File: config.mk
export PLATFORM = asap7
export DESIGN_NAME = stream_arb_mux
export DESIGN_NICKNAME = d
export VERILOG_FILES = /design/src/rtl/stream_arb_pkg.sv /design/src/rtl/rr_arbiter.sv /design/src/rtl/stream_arb_mux.sv
export SDC_FILE = /design/constraint.sdc
export NUM_CORES = 1
export LEC_CHECK = 0
export BUFFER_PORTS_ARGS = -buffer_cell BUFx3_ASAP7_75t_R
export CAP_MARGIN = 40
export CORE_UTILIZATION = 35
export CORNER = BC
export DETAILED_ROUTE_END_ITERATION = 7
export GPL_ROUTABILITY_DRIVEN = 0
export HOLD_SLACK_MARGIN = 10.0
export SYNTH_ARGS = -nofsm -noshare
export SYNTH_HDL_FRONTEND = slang
export SYNTH_HIERARCHICAL = 1
export SYNTH_MINIMUM_KEEP_SIZE = 0
export SYNTH_SLANG_ARGS = --single-unit
export TNS_END_PERCENT = 10
File: constraint.sdc
# times in ps, capacitances in fF
create_clock -name clk -period 505 [get_ports clk]
set_input_delay 151.5 -clock clk [delete_from_list [all_inputs] [get_ports clk]]
set_output_delay 151.5 -clock clk [all_outputs]
set_load 2 [all_outputs]
File: src/rtl/stream_arb_pkg.sv
// -----------------------------------------------------------------------------
// stream_arb_pkg
// Shared definitions for the stream arbiter/mux slice: lock state encoding
// and the default channel geometry used by stream_arb_mux and rr_arbiter.
// -----------------------------------------------------------------------------
package stream_arb_pkg;

    localparam int DEF_WIDTH  = 8;
    localparam int DEF_NUM_CH = 4;

    // UNLOCKED: the next grant comes from the round-robin search.
    // LOCKED:   a packet is in flight and only its channel may be granted.
    typedef enum logic {
        ST_UNLOCKED = 1'b0,
        ST_LOCKED   = 1'b1
    } arb_state_e;

endpackage

File: src/rtl/rr_arbiter.sv
// -----------------------------------------------------------------------------
// rr_arbiter
// Purely combinational round-robin search. It picks the first requesting
// channel, looking at ptr, ptr+1, ..., NUM_CH-1, 0, ... in that order.
//
// Ports:
//   req     [NUM_CH] : per-channel request
//   ptr     [SEL_W]  : highest-priority channel; must be < NUM_CH
//   gnt     [SEL_W]  : index of the granted channel; 0 when nothing requests
//   any_req          : at least one channel is requesting
// -----------------------------------------------------------------------------
module rr_arbiter
    import stream_arb_pkg::*;
#(
    parameter int NUM_CH = DEF_NUM_CH,
    parameter int SEL_W  = $clog2(NUM_CH)
) (
    input  logic [NUM_CH-1:0] req,
    input  logic [SEL_W-1:0]  ptr,
    output logic [SEL_W-1:0]  gnt,
    output logic              any_req
);

    int               w_idx;
    logic [SEL_W-1:0] w_idx_sel;

    // NOTE: every output of a combinational block gets a default on entry;
    // a path that leaves one unassigned would infer a latch.
    always_comb begin
        gnt       = '0;
        any_req   = 1'b0;
        w_idx     = 0;
        w_idx_sel = '0;
        for (int off = 0; off < NUM_CH; off++) begin
            // Modulo by subtraction: ptr < NUM_CH, so a single wrap suffices
            // and NUM_CH need not be a power of two.
            w_idx = int'(ptr) + off;
            if (w_idx >= NUM_CH) begin
                w_idx = w_idx - NUM_CH;
            end
            w_idx_sel = SEL_W'(w_idx);
            if (!any_req && req[w_idx_sel]) begin
                gnt     = w_idx_sel;
                any_req = 1'b1;
            end
        end
    end

endmodule

File: src/rtl/stream_arb_mux.sv
// -----------------------------------------------------------------------------
// stream_arb_mux
// Packet-aware N:1 stream multiplexer. Channels are served round robin at
// packet granularity: once a non-last beat is accepted, the channel keeps the
// grant until its last beat has gone through. The output stage is a single
// register slice with valid/ready handshake.
//
// Ports:
//   clk        : clock, rising edge
//   rst_n      : synchronous active-low reset
//   in_valid   [NUM_CH]       : per-channel beat valid
//   in_data    [NUM_CH*WIDTH] : channel i at [i*WIDTH +: WIDTH]
//   in_last    [NUM_CH]       : per-channel end-of-packet flag
//   in_ready   [NUM_CH]       : per-channel accept, one-hot or zero
//   out_valid                 : output beat valid (registered)
//   out_data   [WIDTH]        : output beat data (registered)
//   out_last                  : output end-of-packet (registered)
//   out_ch     [SEL_W]        : source channel of the output beat
//   out_ready                 : downstream accept
// -----------------------------------------------------------------------------
module stream_arb_mux
    import stream_arb_pkg::*;
#(
    parameter int WIDTH  = DEF_WIDTH,
    parameter int NUM_CH = DEF_NUM_CH
) (
    input  logic                    clk,
    input  logic                    rst_n,
    input  logic [NUM_CH-1:0]       in_valid,
    input  logic [NUM_CH*WIDTH-1:0] in_data,
    input  logic [NUM_CH-1:0]       in_last,
    output logic [NUM_CH-1:0]       in_ready,
    output logic                    out_valid,
    output logic [WIDTH-1:0]        out_data,
    output logic                    out_last,
    output logic [$clog2(NUM_CH)-1:0] out_ch,
    input  logic                    out_ready
);

    localparam int SEL_W = $clog2(NUM_CH);
    localparam int IDX_W = $clog2(NUM_CH * WIDTH);

    arb_state_e       r_state;
    arb_state_e       w_state_next;
    logic [SEL_W-1:0] r_ptr;
    logic [SEL_W-1:0] r_cur;

    logic             r_out_valid;
    logic [WIDTH-1:0] r_out_data;
    logic             r_out_last;
    logic [SEL_W-1:0] r_out_ch;

    logic [SEL_W-1:0] w_rr_gnt;
    logic             w_rr_any;
    logic [SEL_W-1:0] w_gnt;
    logic             w_gnt_valid;
    logic             w_load;
    logic             w_accept;
    logic             w_gnt_last;
    logic [IDX_W-1:0] w_base;
    logic [SEL_W-1:0] w_ptr_next;

    rr_arbiter #(
        .NUM_CH (NUM_CH),
        .SEL_W  (SEL_W)
    ) u_rr_arbiter (
        .req     (in_valid),
        .ptr     (r_ptr),
        .gnt     (w_rr_gnt),
        .any_req (w_rr_any)
    );

    // While locked, the other channels are invisible; the search result is
    // only used between packets.
    assign w_gnt       = (r_state == ST_LOCKED) ? r_cur : w_rr_gnt;
    assign w_gnt_valid = (r_state == ST_LOCKED) ? in_valid[r_cur] : w_rr_any;

    // The output slice can take a new beat when it is empty or draining.
    assign w_load   = !r_out_valid || out_ready;
    // rst_n gates the accept so in_ready stays low for the whole reset cycle
    // and no beat is consumed that the reset would then discard.
    assign w_accept = rst_n && w_load && w_gnt_valid;

    assign w_gnt_last = in_last[w_gnt];
    assign w_base     = IDX_W'(w_gnt) * IDX_W'(WIDTH);
    assign w_ptr_next = (w_gnt == SEL_W'(NUM_CH - 1)) ? '0 : w_gnt + 1'b1;

    always_comb begin
        in_ready = '0;
        if (w_accept) begin
            in_ready[w_gnt] = 1'b1;
        end
    end

    always_comb begin
        w_state_next = r_state;
        if (w_accept) begin
            // A last beat releases the lock, including a single-beat packet
            // accepted while unlocked.
            w_state_next = w_gnt_last ? ST_UNLOCKED : ST_LOCKED;
        end
    end

    // NOTE: sequential state uses non-blocking assignments so every register
    // samples the pre-edge values, regardless of statement order.
    always_ff @(posedge clk) begin
        if (!rst_n) begin
            r_state <= ST_UNLOCKED;
        end else begin
            r_state <= w_state_next;
        end
    end

    // Data registers are reset as well: out_data/out_last/out_ch read as zero
    // after reset, not merely don't-care behind out_valid=0.
    always_ff @(posedge clk) begin
        if (!rst_n) begin
            r_ptr       <= '0;
            r_cur       <= '0;
            r_out_valid <= 1'b0;
            r_out_data  <= '0;
            r_out_last  <= 1'b0;
            r_out_ch    <= '0;
        end else if (w_accept) begin
            r_out_valid <= 1'b1;
            r_out_data  <= in_data[w_base +: WIDTH];
            r_out_last  <= w_gnt_last;
            r_out_ch    <= w_gnt;
            if (w_gnt_last) begin
                r_ptr <= w_ptr_next;
            end else begin
                r_cur <= w_gnt;
            end
        end else if (out_ready) begin
            r_out_valid <= 1'b0;
        end
    end

    assign out_valid = r_out_valid;
    assign out_data  = r_out_data;
    assign out_last  = r_out_last;
    assign out_ch    = r_out_ch;

endmodule

==> flow_summary.toml, run 1 <==
[sta]
fin_ws_ps = 40.36
setup_tns_ps = 0
fmax_mhz = 2152
drv_slew = 0
rsz0062_at_grt = "false"
tightest_slew_ps = 58.69
clock_skew_ps = 2.424
period_needed_ps = 464.6
setup_viol = 0
finalHoldViolations = 0
period_share_pct = 92.01
maxSlewHeadroom_pct = 81.66

[power_and_ir_drop]
peakVddDrop_v = 0.002000
p_leak_nw = 15.98
powerDensity_nw_per_um2 = 11530

[floorplanning]
die_area_um2 = 89.64
core.rowCount = 27
core_um2 = 53.93
die_h_um = 9.468
io_pins = 59
start_util_pct = 36.20
die_w_um = 9.468

[logic_synthesis]
synth-compound-area-share_pct = 33.68
synth.area.top_cells = "DFFHQNx1 25%, AO21x1 13%, AND3x1 9.0%, OA211x2 9.0%, NAND2x1 5.8%"
yosys.area_share.simple_pct = 26.96
synth_comb_area_leader = "compound AO/OA/AOI/OAI gates"
avgSynthCellArea_um2 = 0.1116
synth_nets = 218
ys_seq_area_share_pct = 25.39
yosys_warnings = 33
synth.ff_latch_count = 17
synth-xor-area-share_pct = 0.8215
synth_cell_types = 25
yosysTopAreaCell = "DFFHQNx1"
synth-adder-area-share_pct = 0
synth_area_um2 = 19.52
synth_top_area_share_pct = 25.39
syn_inst = 175

[clock_network]
cts_max_path_buffers = 2
root_buffer = "BUFx2"
htreeDepth = 1
cts_tree = "done"
clk_pin_slew_worst_paths_ps = 23
cts_buffers = 3
numClockSinks = 17
post_cts_resized = 0
insertion_delay_ps = 33
cts_setup_buffers = 0
ctsHoldBuffers = 0

[critical_path]
r2r-end = "r_ptr[0]"
timing.rr.start = "r_ptr[1]"
cp_max_fo = 13
critPathKind = "input pin to output port"
cp.arrival_ps = 313
regToRegSetupSlack_ps = 232
ff2ff_path_depth = 11
cp-end-kind = "output port"
critPathRequiredTime_ps = 354
crit_path_start_kind = "input pin"

[detailed_routing]
routed_wl_um = 433
wl_m2_um = 174
m3_length_um = 170
dr_total_vias = 1655
drt-initial-drc-count = 50
drtPass1Iterations = 2
vias_per_cell = 5.890
wl_per_cell_um = 1.541
postRouteAntennaNets = 0
wl_m4_um = 39
drc = 0

[final_layout]
fin_nets = 271
layout-drive-gt1-share_pct = 46.26
syn_to_final_growth_pct = 29.87
fillers = 319
diodes = 0

[grt]
grt_pass1_vias = 1576
grt_max_degree = 22
grt_pass1_wl_um = 685
grt_usage_pct = 5.951
grt_overflow_total = 0

[worst_hold_path]
hp-start = "out_ch[0]"
holdPathEnd = "out_ch[0]"
min_path_type = "flop to flop"
whs_path_depth = 2

[status]
status = "completed"

[placed_design]
pre_cts_slack_ps = 40.74
hpwl_um = 345.5
port_buffers = 58

[flow_run]
drv_cap = 0
## sequential cells by signal, summed over array words and instances, names as in the netlist
register   count
out_last       1
r_ptr          2
out_data       8
out_valid      1
out_ch         2
r_state        1
r_cur          2
## worst max-delay path, stage by stage
cell and delay, ps:
BUFx3 12, INVx1 10, OAI21x1 8, AO32x1 25
AOI21x1 11, NAND2x1 10, OA21x2 27, OR3x4 37
INVx1 7, BUFx3 13
## layout make-up
cell class                      instances  area (um2)  area share, %
Clock buffer                            4      0.2916          1.150
Sequential cell                        17       4.957          19.55
Timing Repair Buffer                   62       5.424          21.39
Inverter                               25       1.108          4.370
Multi-Input combinational cell        119       12.00          47.33
Tap cell                               54       1.575          6.210
## Yosys cell counts, drive strengths merged
cell / n
INV: 25
AOI211: 4
OR3: 4
XNOR2: 1
AO21: 30
OAI21: 3
NOR2: 5
AND2: 10
AO32: 1
OR4: 2
DFFHQN: 17
OA21: 1
OR2: 5
AOI21: 2
AND3: 20
BUF: 14
AO211: 3
NAND2: 13
OA211: 15
## metrics by stage
step,hold slack [ps],instance area [um2],instances,util [%],power [mW]
6_report,52.74,25.35,281,47.01,0.2923
5_1_grt,54.49,25.35,281,47.01,0.3035
4_1_cts,52.80,25.35,281,47.01,0.2934
3_5_place_dp,52.07,25.06,277,46.47,0.2677
3_3_place_gp,51.75,25.06,277,46.47,0.2679
2_1_floorplan,49.94,19.52,175,-,0.2417
## worst max path at each step
stage          slack [ps]           to        start
6_report               40  in_ready[3]  in_valid[2]
5_1_grt                34  in_ready[3]  in_valid[2]
4_1_cts                41  in_ready[3]  in_valid[2]
3_5_place_dp           41  in_ready[3]  in_valid[2]
3_3_place_gp           43  in_ready[3]  in_valid[2]
2_1_floorplan          31  in_ready[3]  in_valid[1]
## where the power goes
part | internal (mW) | switching (mW) | total, mW
clock network | 0.0106 | 0.0165 | 0.0271
logic | 0.0999 | 0.0873 | 0.187
registers | 0.0695 | 0.00842 | 0.0780
total | 0.180 | 0.112 | 0.292
## cell families (layout without fill, tap and decap cells)
logic type / Yosys count / in the layout
compound gates: 59 / 59
simple gates: 59 / 59
buf+inv: 39 / 91
flops: 17 / 17
xor+xnor: 1 / 1
## cells in the final DEF (no fill, tap or decap), types with 2 or more instances in the layout
cell type   n
AND2x2     10
AND3x1     20
AO211x2     3
AO21x1     30
AOI211x1    4
AOI21x1     2
BUFx2       4
BUFx3      62
DFFHQNx1   17
INVx1      24
NAND2x1    13
NOR2x1      5
OA211x2    15
OAI21x1     3
OR2x2       5
OR3x2       2
OR4x1       2
## routing by layer
layer,track usage (%),vias to the layer above,share of wire [%]
M7,0,-,0
M6,0,0,0
M5,4.012,0,11
M4,2.035,44,9.0
M3,10.16,90,39
M2,13.22,821,40
M1,-,700,-
No activity file was read; power rests on OpenSTA's default activity.
==> inputs of run 2 (changes only) <==
--- a/config.mk
+++ b/config.mk
@@ -9,6 +9,7 @@
 export CAP_MARGIN = 40
 export CORE_UTILIZATION = 35
 export CORNER = BC
+export CTS_BUF_LIST = BUFx4_ASAP7_75t_R BUFx8_ASAP7_75t_R
 export DETAILED_ROUTE_END_ITERATION = 7
 export GPL_ROUTABILITY_DRIVEN = 0
 export HOLD_SLACK_MARGIN = 10.0
==> run 2 against run 1 <==
Compared with the run above: die area did not move; worst setup slack improved by 0.15 ps; clock skew fell by 0.75 ps; largest cell class unchanged; largest power group unchanged.
==> flow_summary.toml, run 2 (synthesis results as in run 1) <==
[clock_network]
clk_pin_slew_worst_paths_ps = 15
root_buffer = "BUFx4"
numClockSinks = 17
htreeDepth = 1
post_cts_resized = 0
cts_max_path_buffers = 2
cts_tree = "done"
cts_buffers = 3
ctsHoldBuffers = 0
insertion_delay_ps = 38
cts_setup_buffers = 0

[critical_path]
ff2ff_path_depth = 11
cp_cell_sequence = "BUFx3 > INVx1 > OAI21x1 > AO32x1 > AOI21x1 > NAND2x1 > OA21x2 > OR3x4 > INVx1 > BUFx3"
cp_max_fo = 13
crit_path_start_kind = "input pin"
critPathKind = "input pin to output port"
r2r-end = "r_ptr[0]"
cpLargestDelayFamily = "compound AO/OA/AOI/OAI gates"
worst-path-buf-inv = 4
critPathRequiredTime_ps = 354
timing.rr.start = "r_ptr[1]"
critPathSlowestCell = "OR3x4"
cp-end-kind = "output port"
regToRegSetupSlack_ps = 234
max_stage_delay_ps = 37
cp.arrival_ps = 313

[worst_hold_path]
min_path_type = "flop to flop"
holdPathEnd = "out_last"
whs_path_depth = 2
hp-start = "out_last"

[placed_design]
hpwl_um = 345.5
placedCellCount = 277
port_buffers = 58
pre_cts_slack_ps = 40.74
dpl-instance-area_um2 = 25.06

[sta]
setup_viol = 0
hold_ws_ps = 52.48
setup_tns_ps = 0
period_share_pct = 91.98
drv_slew = 0
period_needed_ps = 464.5
tightest_slew_ps = 59.26
fmax_mhz = 2153
clock_skew_ps = 1.670
fin_ws_ps = 40.52
finalHoldViolations = 0
rsz0062_at_grt = "false"
maxSlewHeadroom_pct = 81.48

[final_layout]
fillers = 318
stdcell_count = 281
multiInputGateArea_um2 = 12.00
mostFrequentLayoutCells = "62 x BUFx3, 30 x AO21x1, 24 x INVx1"
fin_nets = 271
diodes = 0
largest_reg_flops = 8
fin_util_pct = 47.23
final_common_cell = "BUFx3"
regArea_um2 = 4.957
syn_to_final_growth_pct = 30.47
layout-drive-gt1-share_pct = 46.26
final_design_area_no_fill_um2 = 25.47

[floorplanning]
core_um2 = 53.93
core.rowCount = 27
die_w_um = 9.468
start_util_pct = 36.20
die_area_um2 = 89.64
die_h_um = 9.468
io_pins = 59

[detailed_routing]
routed_wl_um = 431
drt-initial-drc-count = 48
drc = 0
drtPass1Iterations = 2
vias_per_cell = 5.907
dr_total_vias = 1660
postRouteAntennaNets = 0
wl_per_cell_um = 1.534

[grt]
grt_pass1_wl_um = 687
grt_overflow_total = 0
grt_max_degree = 22
grt_usage_pct = 5.943
grt_pass1_vias = 1587

[flow_run]
drv_cap = 0

[power_and_ir_drop]
power.total_uw = 300.5
p_leak_nw = 16.11
peakVddDrop_v = 0.002019
powerDensity_nw_per_um2 = 11800

[status]
status = "completed"
[run 2: worst max-delay path by stage]
| stage | startpoint | depth (start not counted) | slack, ps | endpoint |
|---|---|---|---|---|
| after floorplan | in_valid[1] | 9 | 31 | in_ready[3] |
| after global placement | in_valid[2] | 10 | 43 | in_ready[3] |
| after detailed placement | in_valid[2] | 10 | 41 | in_ready[3] |
| after CTS | in_valid[2] | 10 | 41 | in_ready[3] |
| after global routing | in_valid[2] | 10 | 34 | in_ready[3] |
| final | in_valid[2] | 10 | 41 | in_ready[3] |
[run 2: routing by layer]
layer | up-vias | wire (um) | track usage (%)
M2 | 830 | 172 | 13.30
M3 | 88 | 171 | 10.16
M1 | 700 | - | -
M6 | 0 | 0 | 0
M4 | 42 | 40 | 2.035
M7 | - | 0 | 0
M5 | 0 | 47 | 3.867
[run 2: cell type report]
cell class / count / area share (%)
clock buffer: 4 / 1.603
inverter: 25 / 4.350
multi-input combinational: 119 / 47.11
sequential: 17 / 19.46
tap: 54 / 6.182
timing repair buffer: 62 / 21.29
[run 2: worst register-to-register path, delay by kind of cell, from the launching register on]
kind,cells,stage delay (ps)
AND/OR/NAND/NOR,4,84
AO/OA/AOI/OAI,4,79
buffers and inverters,3,65
flip-flops,1,37
[run 2: where the power goes]
| group | internal (mW) | switching (mW) | total, mW |
|---|---|---|---|
| clock network | 0.0189 | 0.0163 | 0.0353 |
| registers | 0.0699 | 0.00841 | 0.0783 |
| logic | 0.0999 | 0.0870 | 0.187 |
==> inputs of run 3 (changes only) <==
--- a/config.mk
+++ b/config.mk
@@ -5,6 +5,7 @@
 export SDC_FILE = /design/constraint.sdc
 export NUM_CORES = 1
 export LEC_CHECK = 0
+export ABC_AREA = 1
 export BUFFER_PORTS_ARGS = -buffer_cell BUFx3_ASAP7_75t_R
 export CAP_MARGIN = 40
 export CORE_UTILIZATION = 35
==> run 3 against run 2 <==
Compared with the run above: sequential power is 26% higher; synthesized cell count up 32%; wire length grew 24%; cell area rose by 32%; worst setup slack worse by 26 ps; cell count up 27%; first-iteration DRC count decreased by 56%; highest routed layer unchanged.
==> flow_summary.toml, run 3 <==
[status]
status = "completed"

[detailed_routing]
dr_total_vias = 2063
drt-initial-drc-count = 21
drtPass1Iterations = 2
vias_per_cell = 5.779
postRouteAntennaNets = 0
wl_m2_um = 211
drc = 0
wl_per_cell_um = 1.499
wl_m4_um = 50
routed_wl_um = 535
m3_length_um = 250

[final_layout]
layout-drive-gt1-share_pct = 37.63
mostFrequentLayoutCells = "70 x BUFx3, 42 x AOI21x1, 34 x INVx1"
diodes = 0
largest_reg_flops = 8
syn_to_final_growth_pct = 26.60
final_common_cell = "BUFx3"
fin_nets = 339

[sta]
tightest_slew_ps = 90.66
fin_ws_ps = 14.76
drv_slew = 0
period_needed_ps = 490.2
maxSlewHeadroom_pct = 71.67
fmax_mhz = 2040
hold_ws_ps = 45.52
period_share_pct = 97.08
finalHoldViolations = 0
setup_tns_ps = 0
rsz0062_at_grt = "false"
setup_viol = 0
clock_skew_ps = 2.284

[logic_synthesis]
synth_nets = 274
syn_inst = 231
synth.ff_latch_count = 17
synth.top_cells.by_count = "42 x AOI21x1, 34 x INVx1, 26 x OAI21x1"
synth_area_um2 = 26.48
yosys_warnings = 33
async_flop_share_pct = 0
synthFlopType = "DFFHQNx1"
synth_cell_types = 27
synth_top_area_share_pct = 18.72
avgSynthCellArea_um2 = 0.1146
yosysTopAreaCell = "DFFHQNx1"
synth.area.top_cells = "DFFHQNx1 19%, AOI21x1 19%, OAI21x1 11%, NOR2x1 7.6%, NAND2x1 5.9%"
ys_seq_area_share_pct = 18.72
yosysMostFrequentCell = "AOI21x1"

[power_and_ir_drop]
p_seq_share_pct = 14.4
swShare_pct = 52.67
p_leak_nw = 20.00
p_int_uw = 324.0
p_comb_share_pct = 80.9
powerDensity_nw_per_um2 = 20420
p_clk_share_pct = 4.7
peakVddDrop_v = 0.004431
p_switching_uw = 360.6

[critical_path]
cp.arrival_ps = 339
critPathSlowestCell = "AND3x4"
r2r-end = "r_ptr[1]"
cp-end-kind = "output port"
cp_max_fo = 6
critPathKind = "input pin to output port"
ff2ff_path_depth = 16
path_common_cell = "NAND2x1"
critPathRequiredTime_ps = 354
worst-path-buf-inv = 3
regToRegSetupSlack_ps = 173
path_depth = 12
crit_path_start_kind = "input pin"
crit_start = "in_valid[3]"
cp_cell_sequence = "BUFx3 > NAND2x1 > AOI21x1 > NOR2x1 > NAND2x1 > NOR2x1 > AOI21x1 > NAND2x1 > NAND2x2 > INVx1 > AND3x4 > BUFx3"
cpLargestDelayFamily = "simple AND/OR/NAND/NOR gates"
max_stage_delay_ps = 22
timing.rr.start = "r_ptr[0]"

[grt]
grt_max_degree = 17
grt_usage_pct = 6.106
grt_pass1_wl_um = 909
grt_overflow_total = 0
grt_pass1_vias = 2055

[worst_hold_path]
whs_path_depth = 2
holdPathEnd = "out_data[3]"
hp-start = "out_data[3]"
min_path_type = "flop to flop"

[floorplanning]
core_um2 = 72.32
core.rowCount = 31
io_pins = 59
start_util_pct = 36.61
die_w_um = 10.70
die_h_um = 10.70
die_area_um2 = 114.4

[clock_network]
cts_tree = "done"
clk_pin_slew_worst_paths_ps = 16
cts_buffers = 3
root_buffer = "BUFx4"
htreeDepth = 1
numClockSinks = 17
insertion_delay_ps = 38
cts_setup_buffers = 0
ctsHoldBuffers = 0
cts_max_path_buffers = 2

[placed_design]
hpwl_um = 464.8
pre_cts_slack_ps = 8.236
port_buffers = 58

[flow_run]
drv_cap = 0
## run 3: changes by cell type after synthesis, sizes merged, moves of 5 or more
cell,before,now
NOR2,5,31
OA211,15,0
AOI21,2,42
OR2,5,0
OAI21,3,26
AND2,10,4
NAND2,13,25
AO21,30,17
INV,25,39
AND3,20,2
OA21,1,9
## run 3: logic make-up after synthesis
logic type | share of synthesized area, %
xor gates and xnor gates | 1.872
buffers and inverters | 12.22
DFF | 18.72
AOI/OAI and AO/OA | 39.70
and+or+nand+nor | 27.48
## run 3: per-layer routing
metal	vias up	part of all wire, %	GRT usage, %
M2	1076	39	13.19
M5	0	4.3	1.763
M3	87	47	11.97
M6	0	0	0
M4	28	9.3	2.777
M1	872	-	-
M7	-	0	0
## run 3: power groups by stage
stage               sequential, mW  combinational, mW  clock [mW]
floorplan                   0.0924              0.482           0
global placement             0.101              0.557           0
detailed placement           0.101              0.556           0
CTS                         0.0988              0.557      0.0326
global route                0.0998              0.582      0.0338
finish                      0.0987              0.554      0.0320
## run 3: worst reg2reg max path, delay by kind of cell, from the launching register on
family	cells	stage delay, ps
buf+inv	4	107
simple gates	8	101
flops	1	37
compound gates	4	77
## run 3: area by class of cell
type / count / area, um2
multi-input cells: 165 / 18.34
clock inverters: 1 / 0.05832
repair buffers: 70 / 6.124
flip-flops and latches: 17 / 4.957
fillers: 397 / 38.80
well taps: 62 / 1.808
inverters: 39 / 1.925
clock buffers: 3 / 0.3062
## run 3: per-stage QoR
| stage | utilization [%] | total power, mW | area, um2 | instances |
|---|---|---|---|---|
| 3_3_place_gp | 45.77 | 0.6577 | 33.10 | 353 |
| 4_1_cts | 46.27 | 0.6885 | 33.46 | 357 |
| 5_1_grt | 46.35 | 0.7152 | 33.52 | 357 |
| 6_report | 46.35 | 0.6846 | 33.52 | 357 |
| 3_5_place_dp | 45.77 | 0.6566 | 33.10 | 353 |
| 2_1_floorplan | - | 0.5746 | 26.48 | 231 |
## run 3: worst max path at each step
stage                              to  slack [ps]
after floorplan           in_ready[1]          24
after global placement    in_ready[0]           8
after detailed placement  in_ready[0]           8
after CTS                 in_ready[0]           7
after global routing      in_ready[0]           5
final                     in_ready[0]          15
## run 3: what timing repair did
action	CTS	global route
resized for setup	0	1
endpoints found under the setup margin	0	1
endpoints found under the hold margin	0	0
